## src/rtl/ipsxe_floating_point_rr_sched_4ch_v1_0.sv

```systemverilog
// ---------------------------------------------------------------------------
// ipsxe_floating_point_rr_sched_4ch_v1_0
//
// Purpose:
//   Shares one in-order floating-point operator pipeline among four requester
//   channels. A round-robin arbiter moves requester operand bundles into a
//   registered AXI-Stream output stage and tags each transfer with its channel
//   ID. The operator returns results in issue order, so each accepted ID is
//   pushed into a small FIFO. The FIFO head then steers each returning result
//   back to the channel that issued it.
//
// Ports:
//   i_aclk, i_areset_n      clock (rising edge) and synchronous active-low reset
//   i_s_tdata/tvalid        four requester bundles (channel k at k*DATA_WIDTH)
//   o_s_tready              one-hot-or-zero grant to requesters (combinational)
//   o_m_tdata/tid/tvalid    registered bundle and channel ID to the operator buffer
//   i_m_tready              operator buffer ready
//   i_r_tdata/tvalid        result from the operator
//   o_r_tready              result ready to the operator (combinational)
//   o_r_tdata               result data broadcast to all requesters
//   o_r_tvalid              per-channel result valid (one-hot or zero)
//   i_r_tready              per-channel result ready
//   o_outstanding           tags issued and not yet returned
//   o_busy                  output stage full or operations still in flight
//   o_err_orphan            sticky flag: a result arrived with no tag to match
// ---------------------------------------------------------------------------
module ipsxe_floating_point_rr_sched_4ch_v1_0 #(
    parameter int DATA_WIDTH    = 66,
    parameter int RES_WIDTH     = 33,
    parameter int ID_FIFO_DEPTH = 16,
    parameter int ID_ADDR_WIDTH = 4
) (
    input  logic                      i_aclk,
    input  logic                      i_areset_n,
    input  logic [4*DATA_WIDTH-1:0]   i_s_tdata,
    input  logic [3:0]                i_s_tvalid,
    output logic [3:0]                o_s_tready,
    output logic [DATA_WIDTH-1:0]     o_m_tdata,
    output logic [1:0]                o_m_tid,
    output logic                      o_m_tvalid,
    input  logic                      i_m_tready,
    input  logic [RES_WIDTH-1:0]      i_r_tdata,
    input  logic                      i_r_tvalid,
    output logic                      o_r_tready,
    output logic [RES_WIDTH-1:0]      o_r_tdata,
    output logic [3:0]                o_r_tvalid,
    input  logic [3:0]                i_r_tready,
    output logic [ID_ADDR_WIDTH:0]    o_outstanding,
    output logic                      o_busy,
    output logic                      o_err_orphan
);

    localparam logic [ID_ADDR_WIDTH:0] LP_FULL_COUNT = (ID_ADDR_WIDTH+1)'(ID_FIFO_DEPTH);

    logic [DATA_WIDTH-1:0]    r_m_tdata;
    logic [1:0]               r_m_tid;
    logic                     r_m_tvalid;
    logic [1:0]               r_rr_ptr;
    logic [1:0]               r_id_mem [ID_FIFO_DEPTH];
    logic [ID_ADDR_WIDTH-1:0] r_wr_ptr;
    logic [ID_ADDR_WIDTH-1:0] r_rd_ptr;
    logic [ID_ADDR_WIDTH:0]   r_count;
    logic                     r_err_orphan;

    logic [1:0] w_pick;
    logic [1:0] w_scan_idx;
    logic       w_any_valid;
    logic       w_id_full;
    logic       w_id_empty;
    logic       w_can_issue;
    logic       w_push;
    logic       w_pop;
    logic [1:0] w_head;

    // Full comes from the registered count only, so a pop in the same cycle
    // does not allow an accept until the next cycle.
    assign w_id_full  = (r_count == LP_FULL_COUNT);
    assign w_id_empty = (r_count == '0);
    assign w_head     = r_id_mem[r_rd_ptr];

    // Scan from the highest offset down so the last hit is the channel
    // closest to the round-robin pointer.
    always_comb begin
        w_pick      = 2'd0;
        w_any_valid = 1'b0;
        w_scan_idx  = 2'd0;
        for (int i = 3; i >= 0; i--) begin
            w_scan_idx = r_rr_ptr + 2'(i);
            if (i_s_tvalid[w_scan_idx]) begin
                w_pick      = w_scan_idx;
                w_any_valid = 1'b1;
            end
        end
    end

    assign w_can_issue = i_areset_n & (~r_m_tvalid | i_m_tready) & ~w_id_full;
    assign w_push      = w_can_issue & w_any_valid;
    assign o_s_tready  = w_push ? (4'b0001 << w_pick) : 4'b0000;

    // With no tag pending, the operator is told to drop the result (ready
    // high) so it cannot stall forever. The orphan flag records the event.
    always_comb begin
        o_r_tvalid = 4'b0000;
        o_r_tready = 1'b0;
        if (i_areset_n) begin
            if (w_id_empty) begin
                o_r_tready = 1'b1;
            end else begin
                o_r_tvalid = {3'b000, i_r_tvalid} << w_head;
                o_r_tready = i_r_tready[w_head];
            end
        end
    end

    assign w_pop     = i_areset_n & ~w_id_empty & i_r_tvalid & o_r_tready;
    assign o_r_tdata = i_r_tdata;

    // NOTE: sequential state uses non-blocking assignments only. This keeps
    // every always_ff reading the pre-edge value of every register.
    always_ff @(posedge i_aclk) begin
        if (!i_areset_n) begin
            r_m_tdata    <= '0;
            r_m_tid      <= 2'd0;
            r_m_tvalid   <= 1'b0;
            r_rr_ptr     <= 2'd0;
            r_wr_ptr     <= '0;
            r_rd_ptr     <= '0;
            r_count      <= '0;
            r_err_orphan <= 1'b0;
        end else begin
            if (w_push) begin
                r_m_tdata  <= i_s_tdata[w_pick*DATA_WIDTH +: DATA_WIDTH];
                r_m_tid    <= w_pick;
                r_m_tvalid <= 1'b1;
                r_rr_ptr   <= w_pick + 2'd1;
                r_wr_ptr   <= r_wr_ptr + 1'b1;
            end else if (i_m_tready) begin
                r_m_tvalid <= 1'b0;
            end

            if (w_pop) begin
                r_rd_ptr <= r_rd_ptr + 1'b1;
            end

            unique case ({w_push, w_pop})
                2'b10:   r_count <= r_count + 1'b1;
                2'b01:   r_count <= r_count - 1'b1;
                default: r_count <= r_count;
            endcase

            if (w_id_empty && i_r_tvalid) begin
                r_err_orphan <= 1'b1;
            end
        end
    end

    // NOTE: the tag storage has no reset. Its contents are only read
    // behind the reset-cleared pointers and count, so clearing it would add
    // reset fan-out and serve no purpose.
    always_ff @(posedge i_aclk) begin
        if (w_push) begin
            r_id_mem[r_wr_ptr] <= w_pick;
        end
    end

    assign o_m_tdata     = r_m_tdata;
    assign o_m_tid       = r_m_tid;
    assign o_m_tvalid    = r_m_tvalid;
    assign o_outstanding = r_count;
    assign o_busy        = r_m_tvalid | (r_count != '0);
    assign o_err_orphan  = r_err_orphan;

endmodule

```

## config.mk

```make
export PLATFORM = asap7
export DESIGN_NAME = ipsxe_floating_point_rr_sched_4ch_v1_0
export DESIGN_NICKNAME = d
export VERILOG_FILES = /design/src/rtl/ipsxe_floating_point_rr_sched_4ch_v1_0.sv
export SDC_FILE = /design/constraint.sdc
export NUM_CORES = 1
export LEC_CHECK = 0
export ABC_AREA = 1
export BUFFER_PORTS_ARGS = -buffer_cell BUFx2_ASAP7_75t_R
export CORE_ASPECT_RATIO = 1.2
export CORE_MARGIN = 2
export CORE_UTILIZATION = 37
export CORNER = BC
export DETAILED_ROUTE_END_ITERATION = 16
export HOLD_SLACK_MARGIN = 5.0
export PLACE_DENSITY_LB_ADDON = 0.08
export SLEW_MARGIN = 20
export SYNTH_ARGS = -nofsm -noshare
export SYNTH_HDL_FRONTEND = slang
export SYNTH_SLANG_ARGS = --single-unit
```

## constraint.sdc

```tcl
# times in ps, capacitances in fF
create_clock -name i_aclk -period 1050 [get_ports i_aclk]
set_clock_uncertainty 5 [all_clocks]
set_input_delay 105 -clock i_aclk [delete_from_list [all_inputs] [get_ports i_aclk]]
set_output_delay 105 -clock i_aclk [all_outputs]
set_load 10 [all_outputs]
```

======== Yosys cells after proc, flatten, opt, wreduce, memory -nomap -nowiden ========
Memory sizes are Yosys's and may differ from the RTL's. A register that Yosys moved wholly into a read port is not among the register bits.
Index checks and enable logic that the tools add are counted.
storage, ports and cells
  flip-flop bits (word level) ............. 85
  memory bits (writable) .................. 32
  input port bits ......................... 309
  memories ................................ 1
memories
  name      words  bits a word  rd ports  clocked after memory_dff  wr ports  line  source
  r_id_mem  16     2            1         1                         1         59    logic [1:0] r_id_mem [ID_FIFO_DEPTH];
cells by class
  add/subtract/negate cells ............... 8
  multiply operators ...................... 1
  order comparisons ....................... 5
  eq/ne operators ......................... 3
  shifts and indexed selects .............. 3
  mux-type cells .......................... 30
  bitwise gates (word level) .............. 11
  reduce and logical (&&, ||, !) cells .... 5
operators by type and width
  operator                                                                count
  264-bit by 10-bit indexed part select with 66-bit output                1
  4-bit two-way mux                                                       5
  2-bit by 3-bit < comparator with 1-bit output (second input constant)   5
  1-bit two-way mux                                                       15
  1-bit binary-select mux with 2-bit select                               5
  5-bit case mux with 2 select lines                                      1
  4-bit by 1-bit adder with 4-bit output (second input constant)          2
  2-bit by 6-bit multiplier with 8-bit output (second input constant)     1
  2-bit two-way mux                                                       4
  1-bit AND                                                               6
  5-bit by 1-bit adder with 5-bit output (second input constant)          1
  5-bit equality test (second input constant)                             1
  5-bit zero test                                                         1
  5-bit nonzero test                                                      1
  5-bit by 1-bit subtractor with 5-bit output (second input constant)     1
  2-bit by 1-bit adder with 2-bit output (second input constant)          2
  2-bit adder (second input constant)                                     2
  2-bit nonzero test                                                      2
  1-bit by 2-bit left shift with 4-bit output                             1
  1-bit by 2-bit left shift with 4-bit output (first input constant)      1
  1-bit inverter                                                          3
  2-bit by 1-bit equality test with 1-bit output (second input constant)  1
  2-bit equality test (second input constant)                             1
  1-bit bitwise OR                                                        2
  1-bit logical AND                                                       1

======== Longest topological paths before layout ========
Gate-level depths: netlist (run 1).
  depth after elaboration ................. 10
  gate-level depth with buffers ........... 20

======== Worst setup path before layout (run 1) ========
Ideal clock, no wire load.
  path type ............................... input -> output
  start point ............................. input i_s_tvalid[3]
  end point ............................... output o_s_tready[3]
  arrival time ............................ 294.7 ps
  required time ........................... 940.0 ps
  setup slack ............................. 645.3 ps
  stages .................................. 11
  buffers on the path ..................... 3
  cell sequence ........................... AND2x2 > AO21x1 > NAND2x1 > AND2x2 > AOI21x1 > OR2x2 > NAND2x2 > BUFx6f > BUFx3 > BUFx2 > AND2x2
between the ends
  word-level cells in the longest chain between the ends .. 8
  elaborated cells on any way between the ends .. 19
  those cells by class .................... shift (1); mux (17); bitwise (1)
ends and longest elaborated chain
  item                                                                             line    source
  start, declared                                                                  36      input logic [3:0] i_s_tvalid,
  1-bit binary-select mux with 2-bit select                                        89      if (i_s_tvalid[w_scan_idx]) begin
  1-bit two-way mux (not written as such)                                          89
  2-bit two-way mux / 1-bit two-way mux (equally long branches) (4 in a row)       89
  1-bit by 2-bit left shift with 4-bit output / 1-bit AND (equally long branches)  98, 97
  4-bit two-way mux (*)                                                            98      assign o_s_tready = w_push ? (4'b0001 << w_pick) : 4'b0000;
  end, declared                                                                    37      output logic [3:0] o_s_tready,
Every way passes the cells marked *; elsewhere a longest branch is shown, timed or not. The select of a mux whose other input is x is not followed.

======== Final worst setup path (run 1) ========
  start point ............................. input i_areset_n
  end point ............................... output o_s_tready[3]
between the ends
  word-level cells in the longest chain between the ends .. 4
ends and longest elaborated chain
  item                    line  source
  start, declared         34    input logic i_areset_n,
  1-bit AND (2 in a row)  96    assign w_can_issue = i_areset_n & (~r_m_tvalid | i_m_tready) & ~w_id_full;
  1-bit AND               97    assign w_push = w_can_issue & w_any_valid;
  4-bit two-way mux       98
Every way passes these cells.

==> results of run 1 <==
-- flip-flops by register name, indices dropped and copies added, names as in the netlist, named ones only --
| signal | count |
|---|---|
| o_err_orphan | 1 |
| r_wr_ptr | 4 |
| o_m_tdata | 66 |
| o_m_tid | 2 |
| o_outstanding | 5 |
| r_id_mem | 32 |
| r_rr_ptr | 2 |
| r_rd_ptr | 4 |
| o_m_tvalid | 1 |
-- power by group through the flow --
stage	clock [W]	sequential, W	combinational, W
4_1_cts	0.000207	0.000265	0.000717
2_1_floorplan	0	0.000265	0.000630
6_report	0.000203	0.000265	0.000719
5_1_grt	0.000213	0.000267	0.000754
3_5_place_dp	0	0.000271	0.000716
3_3_place_gp	0	0.000271	0.000714
-- metal layers --
layer	vias to the layer above	part of all wire	GRT usage
M3	641	0.40	0.1543
M5	8	0.10	0.05657
M7	-	0	0
M6	0	0.0018	0.001499
M1	4308	-	-
M4	228	0.17	0.07930
M2	5250	0.33	0.1639
-- synth_stat cells --
master / number / area, sq um
INVx1: 168 / 7.348
OAI21x1: 155 / 18.08
AOI21x1: 125 / 14.58
DFFHQNx1: 121 / 35.28
NOR2x1: 117 / 10.24
OA21x2: 98 / 10.00
NAND2x1: 93 / 8.136
BUFx2: 76 / 5.540
AND2x2: 55 / 4.811
AO21x1: 40 / 3.499
OR3x1: 38 / 3.324
BUFx3: 21 / 1.837
AND3x1: 13 / 1.137
BUFx6f: 6 / 0.8748
INVx2: 6 / 0.3499
OR5x1: 6 / 0.6998
NOR2x2: 5 / 0.7290
BUFx4f: 4 / 0.4666
BUFx5: 4 / 0.4666
NAND2x2: 4 / 0.5832
NAND3x1: 3 / 0.4811
OA211x2: 3 / 0.3499
AND4x1: 2 / 0.2041
BUFx4: 2 / 0.2041
FAx1: 2 / 0.4082
INVx4: 2 / 0.1750
OR2x2: 2 / 0.1750
OR4x1: 2 / 0.2041
XNOR2x2: 2 / 0.3208
AOI211x1: 1 / 0.1750
AOI22x1: 1 / 0.1458
BUFx12f: 1 / 0.2624
XOR2x2: 1 / 0.1604
-- logic make-up (layout without fill, tap and decap cells) --
kind of cell / Yosys count / count (layout) / synth area share
buffers and inverters: 290 / 576 / 0.1335
adders and majority gates: 2 / 2 / 0.003110
and+or+nand+nor: 340 / 340 / 0.2341
AOI/OAI and AO/OA: 423 / 423 / 0.3568
xor gates and xnor gates: 3 / 3 / 0.003666
DFF: 121 / 121 / 0.2688
-- how the worst min path moves through the flow --
| stage | start | endpoint | slack [ps] |
|---|---|---|---|
| after floorplan | r_id_mem[14][1] | r_id_mem[14][1] | 39 |
| after global placement | r_id_mem[14][1] | r_id_mem[14][1] | 40 |
| after detailed placement | r_id_mem[8][1] | r_id_mem[8][1] | 40 |
| after CTS | r_id_mem[8][1] | r_id_mem[8][1] | 41 |
| after global routing | r_id_mem[8][1] | r_id_mem[8][1] | 42 |
| final | r_id_mem[7][1] | r_id_mem[7][1] | 41 |
-- worst min-delay path, stage by stage, from the launching register on --
cell,delay [ps]
DFFHQNx1,34
INVx1,7
AO21x1,15
-- through the flow --
step,power [W],instances
after global placement,0.0009849,1583
after detailed placement,0.0009870,1583
after floorplan,0.0008948,1179
after global routing,0.001234,1615
final,0.001188,1615
after CTS,0.001189,1615
-- cell type report --
| class | instances | area, sq um | area share |
|---|---|---|---|
| Clock buffer | 28 | 4.957 | 0.03128 |
| Clock inverter | 4 | 0.2916 | 0.001840 |
| Inverter | 176 | 7.902 | 0.04986 |
| Multi-Input combinational cell | 768 | 78.56 | 0.4957 |
| Sequential cell | 121 | 35.28 | 0.2226 |
| Tap cell | 150 | 4.374 | 0.02760 |
| Timing Repair Buffer | 368 | 27.12 | 0.1711 |
==> flow_metrics.env, run 1 <==
export IMPL_r2r_end="o_m_tdata[22]"
export IMPL_worst_path_most_repeated_cell="BUFx2"
export IMPL_rsz0062_at_grt="false"
export IMPL_endpoint="o_s_tready[3]"
export IMPL_top_level_ports=427
export IMPL_wirelength_um=3968
export IMPL_cts_hold_buf=0
export IMPL_crit_slowest_cell="NOR2x2"
export IMPL_path_class="in2out"
export IMPL_synth_cell_type_count=33
export IMPL_drt_initial_drc_count=141
export IMPL_die_w_um=21.19
export IMPL_critPathTopFamily="buffers and inverters"
export IMPL_num_vias=10440
export IMPL_antenna_left=0
export IMPL_hpwlAfterDp_um=3199
export IMPL_drv_cap=0
export IMPL_fin_ws_ps=459.3
export IMPL_cts_made_buffers=17
export IMPL_hold_path_class="reg2reg"
export IMPL_fillers=1984
export IMPL_crit_arrival_ps=481
export IMPL_cts_tree="done"
export IMPL_h_tree_depth=4
export IMPL_whs_ps=40.58
export IMPL_track_usage=0.09083
export IMPL_worstReg2RegStart="r_rr_ptr[0]"
export IMPL_clock_latency_ps=63
export IMPL_clockPowerShare=0.171
export IMPL_syn_num_nets=1490
export IMPL_p_comb_frac=0.606
export IMPL_placedInstanceArea_sq_um=153.2
export IMPL_grt_max_degree=75
export IMPL_cts_sinks=121
export IMPL_p_per_area_nw_per_um2=7493
export IMPL_p_int_w=0.0006363
export IMPL_slew_headroom=0.2199
export IMPL_crit_chain="BUFx2 > INVx2 > AOI211x1 > NAND2x2 > NOR2x2 > BUFx3 > AND2x2 > BUFx2"
export IMPL_place_congestion=0.5747
export IMPL_setup_violations=0
export IMPL_synth_area_sq_um=131.2
export IMPL_fin_crit_ps=590.7
export IMPL_critPathMaxFanout=40
export IMPL_power_static_leakage_nw=95.59
export IMPL_rows=75
export IMPL_syn_inst=1179
export IMPL_layout_common_cells="BUFx2 (363), INVx1 (167), OAI21x1 (155)"
export IMPL_cp_start_kind="input pin"
export IMPL_cp_depth=8
export IMPL_initial_core_util=0.3786
export IMPL_die_area_sq_um=522.0
export IMPL_worst_pin_slew_ps=249.6
export IMPL_final_common_cell="BUFx2"
export IMPL_synth_warnings=1
export IMPL_grt_pass1_wl_um=5919
export IMPL_cts_root_buffer="BUFx4"
export IMPL_grt_overflow_total=0
export IMPL_syn_to_final_growth_pct=20.75
export IMPL_reg2reg_depth=12
export IMPL_fmax_mhz=1693
export IMPL_ys_seq_elements=121
export IMPL_m2_length_um=1293
export IMPL_postLayoutCoreUtil=0.4572
export IMPL_irDropWorstVdd_mv=1.958
export IMPL_outcome="completed"
export IMPL_critPathBufInv=4
export IMPL_vias_per_cell=6.461
export IMPL_pwr_share_seq=0.223
export IMPL_final_hold_viol_count=0
export IMPL_p_switching_w=0.0005511
export IMPL_drt_first_pass_iters=4
export IMPL_m3WireLength_um=1597
export IMPL_r2r_slack_ps=552
export IMPL_hold_depth=2
export IMPL_startpoint="i_areset_n"
export IMPL_drive_above_1_share=0.3966
export IMPL_tns_ps=0
export IMPL_critPathCaptureType="primary output"
export IMPL_antenna_cells=0
export IMPL_first_global_vias=10180
export IMPL_final_period_utilization=0.5626
export IMPL_maxSlewViolCount=0
export IMPL_fin_area_sq_um=158.5
export IMPL_pre_cts_ws_ps=485.7
export IMPL_ctsResizeCount=0
export IMPL_required_ps=940
export IMPL_buffer_ports_inserted=360
export IMPL_wl_per_cell_um=2.457
export IMPL_crit_path_max_incr_delay_ps=54
export IMPL_ys_seq_area_frac=0.2688
export IMPL_drc_errors=0
export IMPL_clk_pin_slew_ps=11
export IMPL_die_y_um=24.63
export IMPL_cts_setup_buffers=0
export IMPL_nNetsFinal=1763
export IMPL_wl_m4_um=669
export IMPL_cts_buffer_depth=2
export IMPL_core_area_sq_um=346.6
export IMPL_syn_avg_cell_area_sq_um=0.1113
export IMPL_sw_frac_of_total=0.4641
Note: power is estimated with default switching activity, not from simulation.
==> run 2: changes to the inputs <==
==> constraint.sdc (replaced) <==
# times in ps, capacitances in fF
create_clock -name i_aclk -period 550 [get_ports i_aclk]
set_clock_uncertainty 5 [all_clocks]
set_input_delay 55 -clock i_aclk [delete_from_list [all_inputs] [get_ports i_aclk]]
set_output_delay 55 -clock i_aclk [all_outputs]
set_load 10 [all_outputs]
==> run 2 against run 1 <==
  * Die area stayed put
  * Critical path type is now reg2out
  * Worst setup slack worse by 360 ps
  * Largest cell class unchanged
  * Final area is 2.3% higher
==> flow_metrics.env, run 2 (synthesized netlist as in run 1, its figures left out) <==
export IMPL_setup_violations=0
export IMPL_sw_frac_of_total=0.4667
export IMPL_final_hold_viol_count=0
export IMPL_power_w=0.002289
export IMPL_wl_m4_um=627
export IMPL_drt_initial_drc_count=185
export IMPL_hpwlAfterDp_um=3265
export IMPL_wirelength_um=4049
export IMPL_grt_pass1_wl_um=6020
export IMPL_irDropWorstVdd_mv=4.045
export IMPL_nNetsFinal=1804
export IMPL_critPathMaxFanout=40
export IMPL_critPathCaptureType="primary output"
export IMPL_whs_ps=9.990
export IMPL_cp_start_kind="flip-flop"
export IMPL_tns_ps=0
export IMPL_cts_buffer_depth=2
export IMPL_clock_latency_ps=63
export IMPL_h_tree_depth=4
export IMPL_path_class="reg2out"
export IMPL_die_y_um=24.63
export IMPL_die_w_um=21.19
export IMPL_final_common_cell="BUFx2"
export IMPL_fin_ws_ps=95.17
export IMPL_placedInstanceArea_sq_um=154.0
export IMPL_rows=75
export IMPL_p_per_area_nw_per_um2=14120
export IMPL_vias_per_cell=6.528
export IMPL_largest_reg_flops=66
export IMPL_pre_cts_ws_ps=122.9
export IMPL_fin_area_sq_um=162.1
export IMPL_clk_pin_slew_ps=14
export IMPL_buffer_ports_inserted=360
export IMPL_top_level_ports=427
export IMPL_slew_headroom=0.2564
export IMPL_worst_pin_slew_ps=237.9
export IMPL_antenna_left=0
export IMPL_clockPowerShare=0.187
export IMPL_wl_per_cell_um=2.445
export IMPL_initial_core_util=0.3786
export IMPL_antenna_cells=0
export IMPL_power_static_leakage_nw=98.30
export IMPL_p_int_w=0.001221
export IMPL_drive_above_1_share=0.4130
export IMPL_place_congestion=0.5821
export IMPL_p_comb_frac=0.592
export IMPL_rsz0062_at_grt="false"
export IMPL_m3WireLength_um=1625
export IMPL_cts_root_buffer="BUFx4"
export IMPL_track_usage=0.09190
export IMPL_hold_path_class="in2reg"
export IMPL_syn_to_final_growth_pct=23.48
export IMPL_grt_overflow_total=0
export IMPL_num_vias=10810
export IMPL_m2_length_um=1369
export IMPL_first_global_vias=10280
export IMPL_cts_sinks=121
export IMPL_crit_arrival_ps=395
export IMPL_fin_crit_ps=454.8
export IMPL_drv_cap=0
export IMPL_outcome="completed"
export IMPL_cts_made_buffers=17
export IMPL_core_area_sq_um=346.6
export IMPL_die_area_sq_um=522.0
export IMPL_ctsResizeCount=0
export IMPL_drc_errors=0
export IMPL_cts_tree="done"
export IMPL_fmax_mhz=2199
export IMPL_required_ps=490
export IMPL_p_switching_w=0.001068
export IMPL_layout_common_cells="BUFx2 (394), INVx1 (167), OAI21x1 (155)"
export IMPL_drt_first_pass_iters=4
export IMPL_grt_max_degree=57
export IMPL_pwr_share_seq=0.221
export IMPL_maxSlewViolCount=0
export IMPL_final_period_utilization=0.8270
## run 2: final cells by class
class | instances | area (sq um)
timing repair buffer | 409 | 30.14
fill | 1974 | 184.6
tap | 150 | 4.374
clock buffer | 26 | 5.278
inverter | 176 | 7.902
clock inverter | 6 | 0.5395
multi-input combinational | 768 | 78.56
sequential | 121 | 35.28
## run 2: per-stage QoR
| stage | utilization | std cells |
|---|---|---|
| after global placement | 0.4442 | 1593 |
| after CTS | 0.4676 | 1656 |
| final | 0.4676 | 1656 |
| after detailed placement | 0.4442 | 1593 |
| after global routing | 0.4676 | 1656 |
| after floorplan | - | 1179 |
## run 2: timing repair
item,in CTS,in global routing
endpoints found under the setup margin,0,0
hold buffers,31,0
endpoints found under the hold margin,31,0
setup buffers,0,0
## run 2: final timing paths
check / from / endpoint / slack [ps] / depth (start not counted)
min: i_s_tdata[93] / o_m_tdata[27] / 10 / 4
min reg2reg: r_rd_ptr[2] / flip-flop / 42 / 2
max reg2reg: flip-flop / o_outstanding[3] / 124 / 19
max: r_rr_ptr[0] / o_s_tready[3] / 95 / 10
## run 2: critical path, cell delays in order, from the launching register on
cell,delay (ps)
DFFHQNx1,58
AND2x2,26
AO21x1,22
NAND2x1,10
AND2x2,16
AOI21x1,9
OR2x2,20
NAND2x2,35
BUFx3,56
AND2x2,29
BUFx2,26
## run 2: power by group through the flow
| stage | Sequential, W | Clock [W] | Combinational, W |
|---|---|---|---|
| 2_1_floorplan | 0.000506 | 0 | 0.00120 |
| 3_3_place_gp | 0.000517 | 0 | 0.00136 |
| 3_5_place_dp | 0.000516 | 0 | 0.00136 |
| 4_1_cts | 0.000506 | 0.000436 | 0.00136 |
| 5_1_grt | 0.000509 | 0.000448 | 0.00142 |
| 6_report | 0.000505 | 0.000428 | 0.00136 |
## run 2: metal layers
metal,global-route usage,share of wire
M2,0.1695,0.34
M3,0.1560,0.40
M6,0.001499,0.0017
M5,0.05876,0.10
M4,0.07474,0.15
M7,0,0
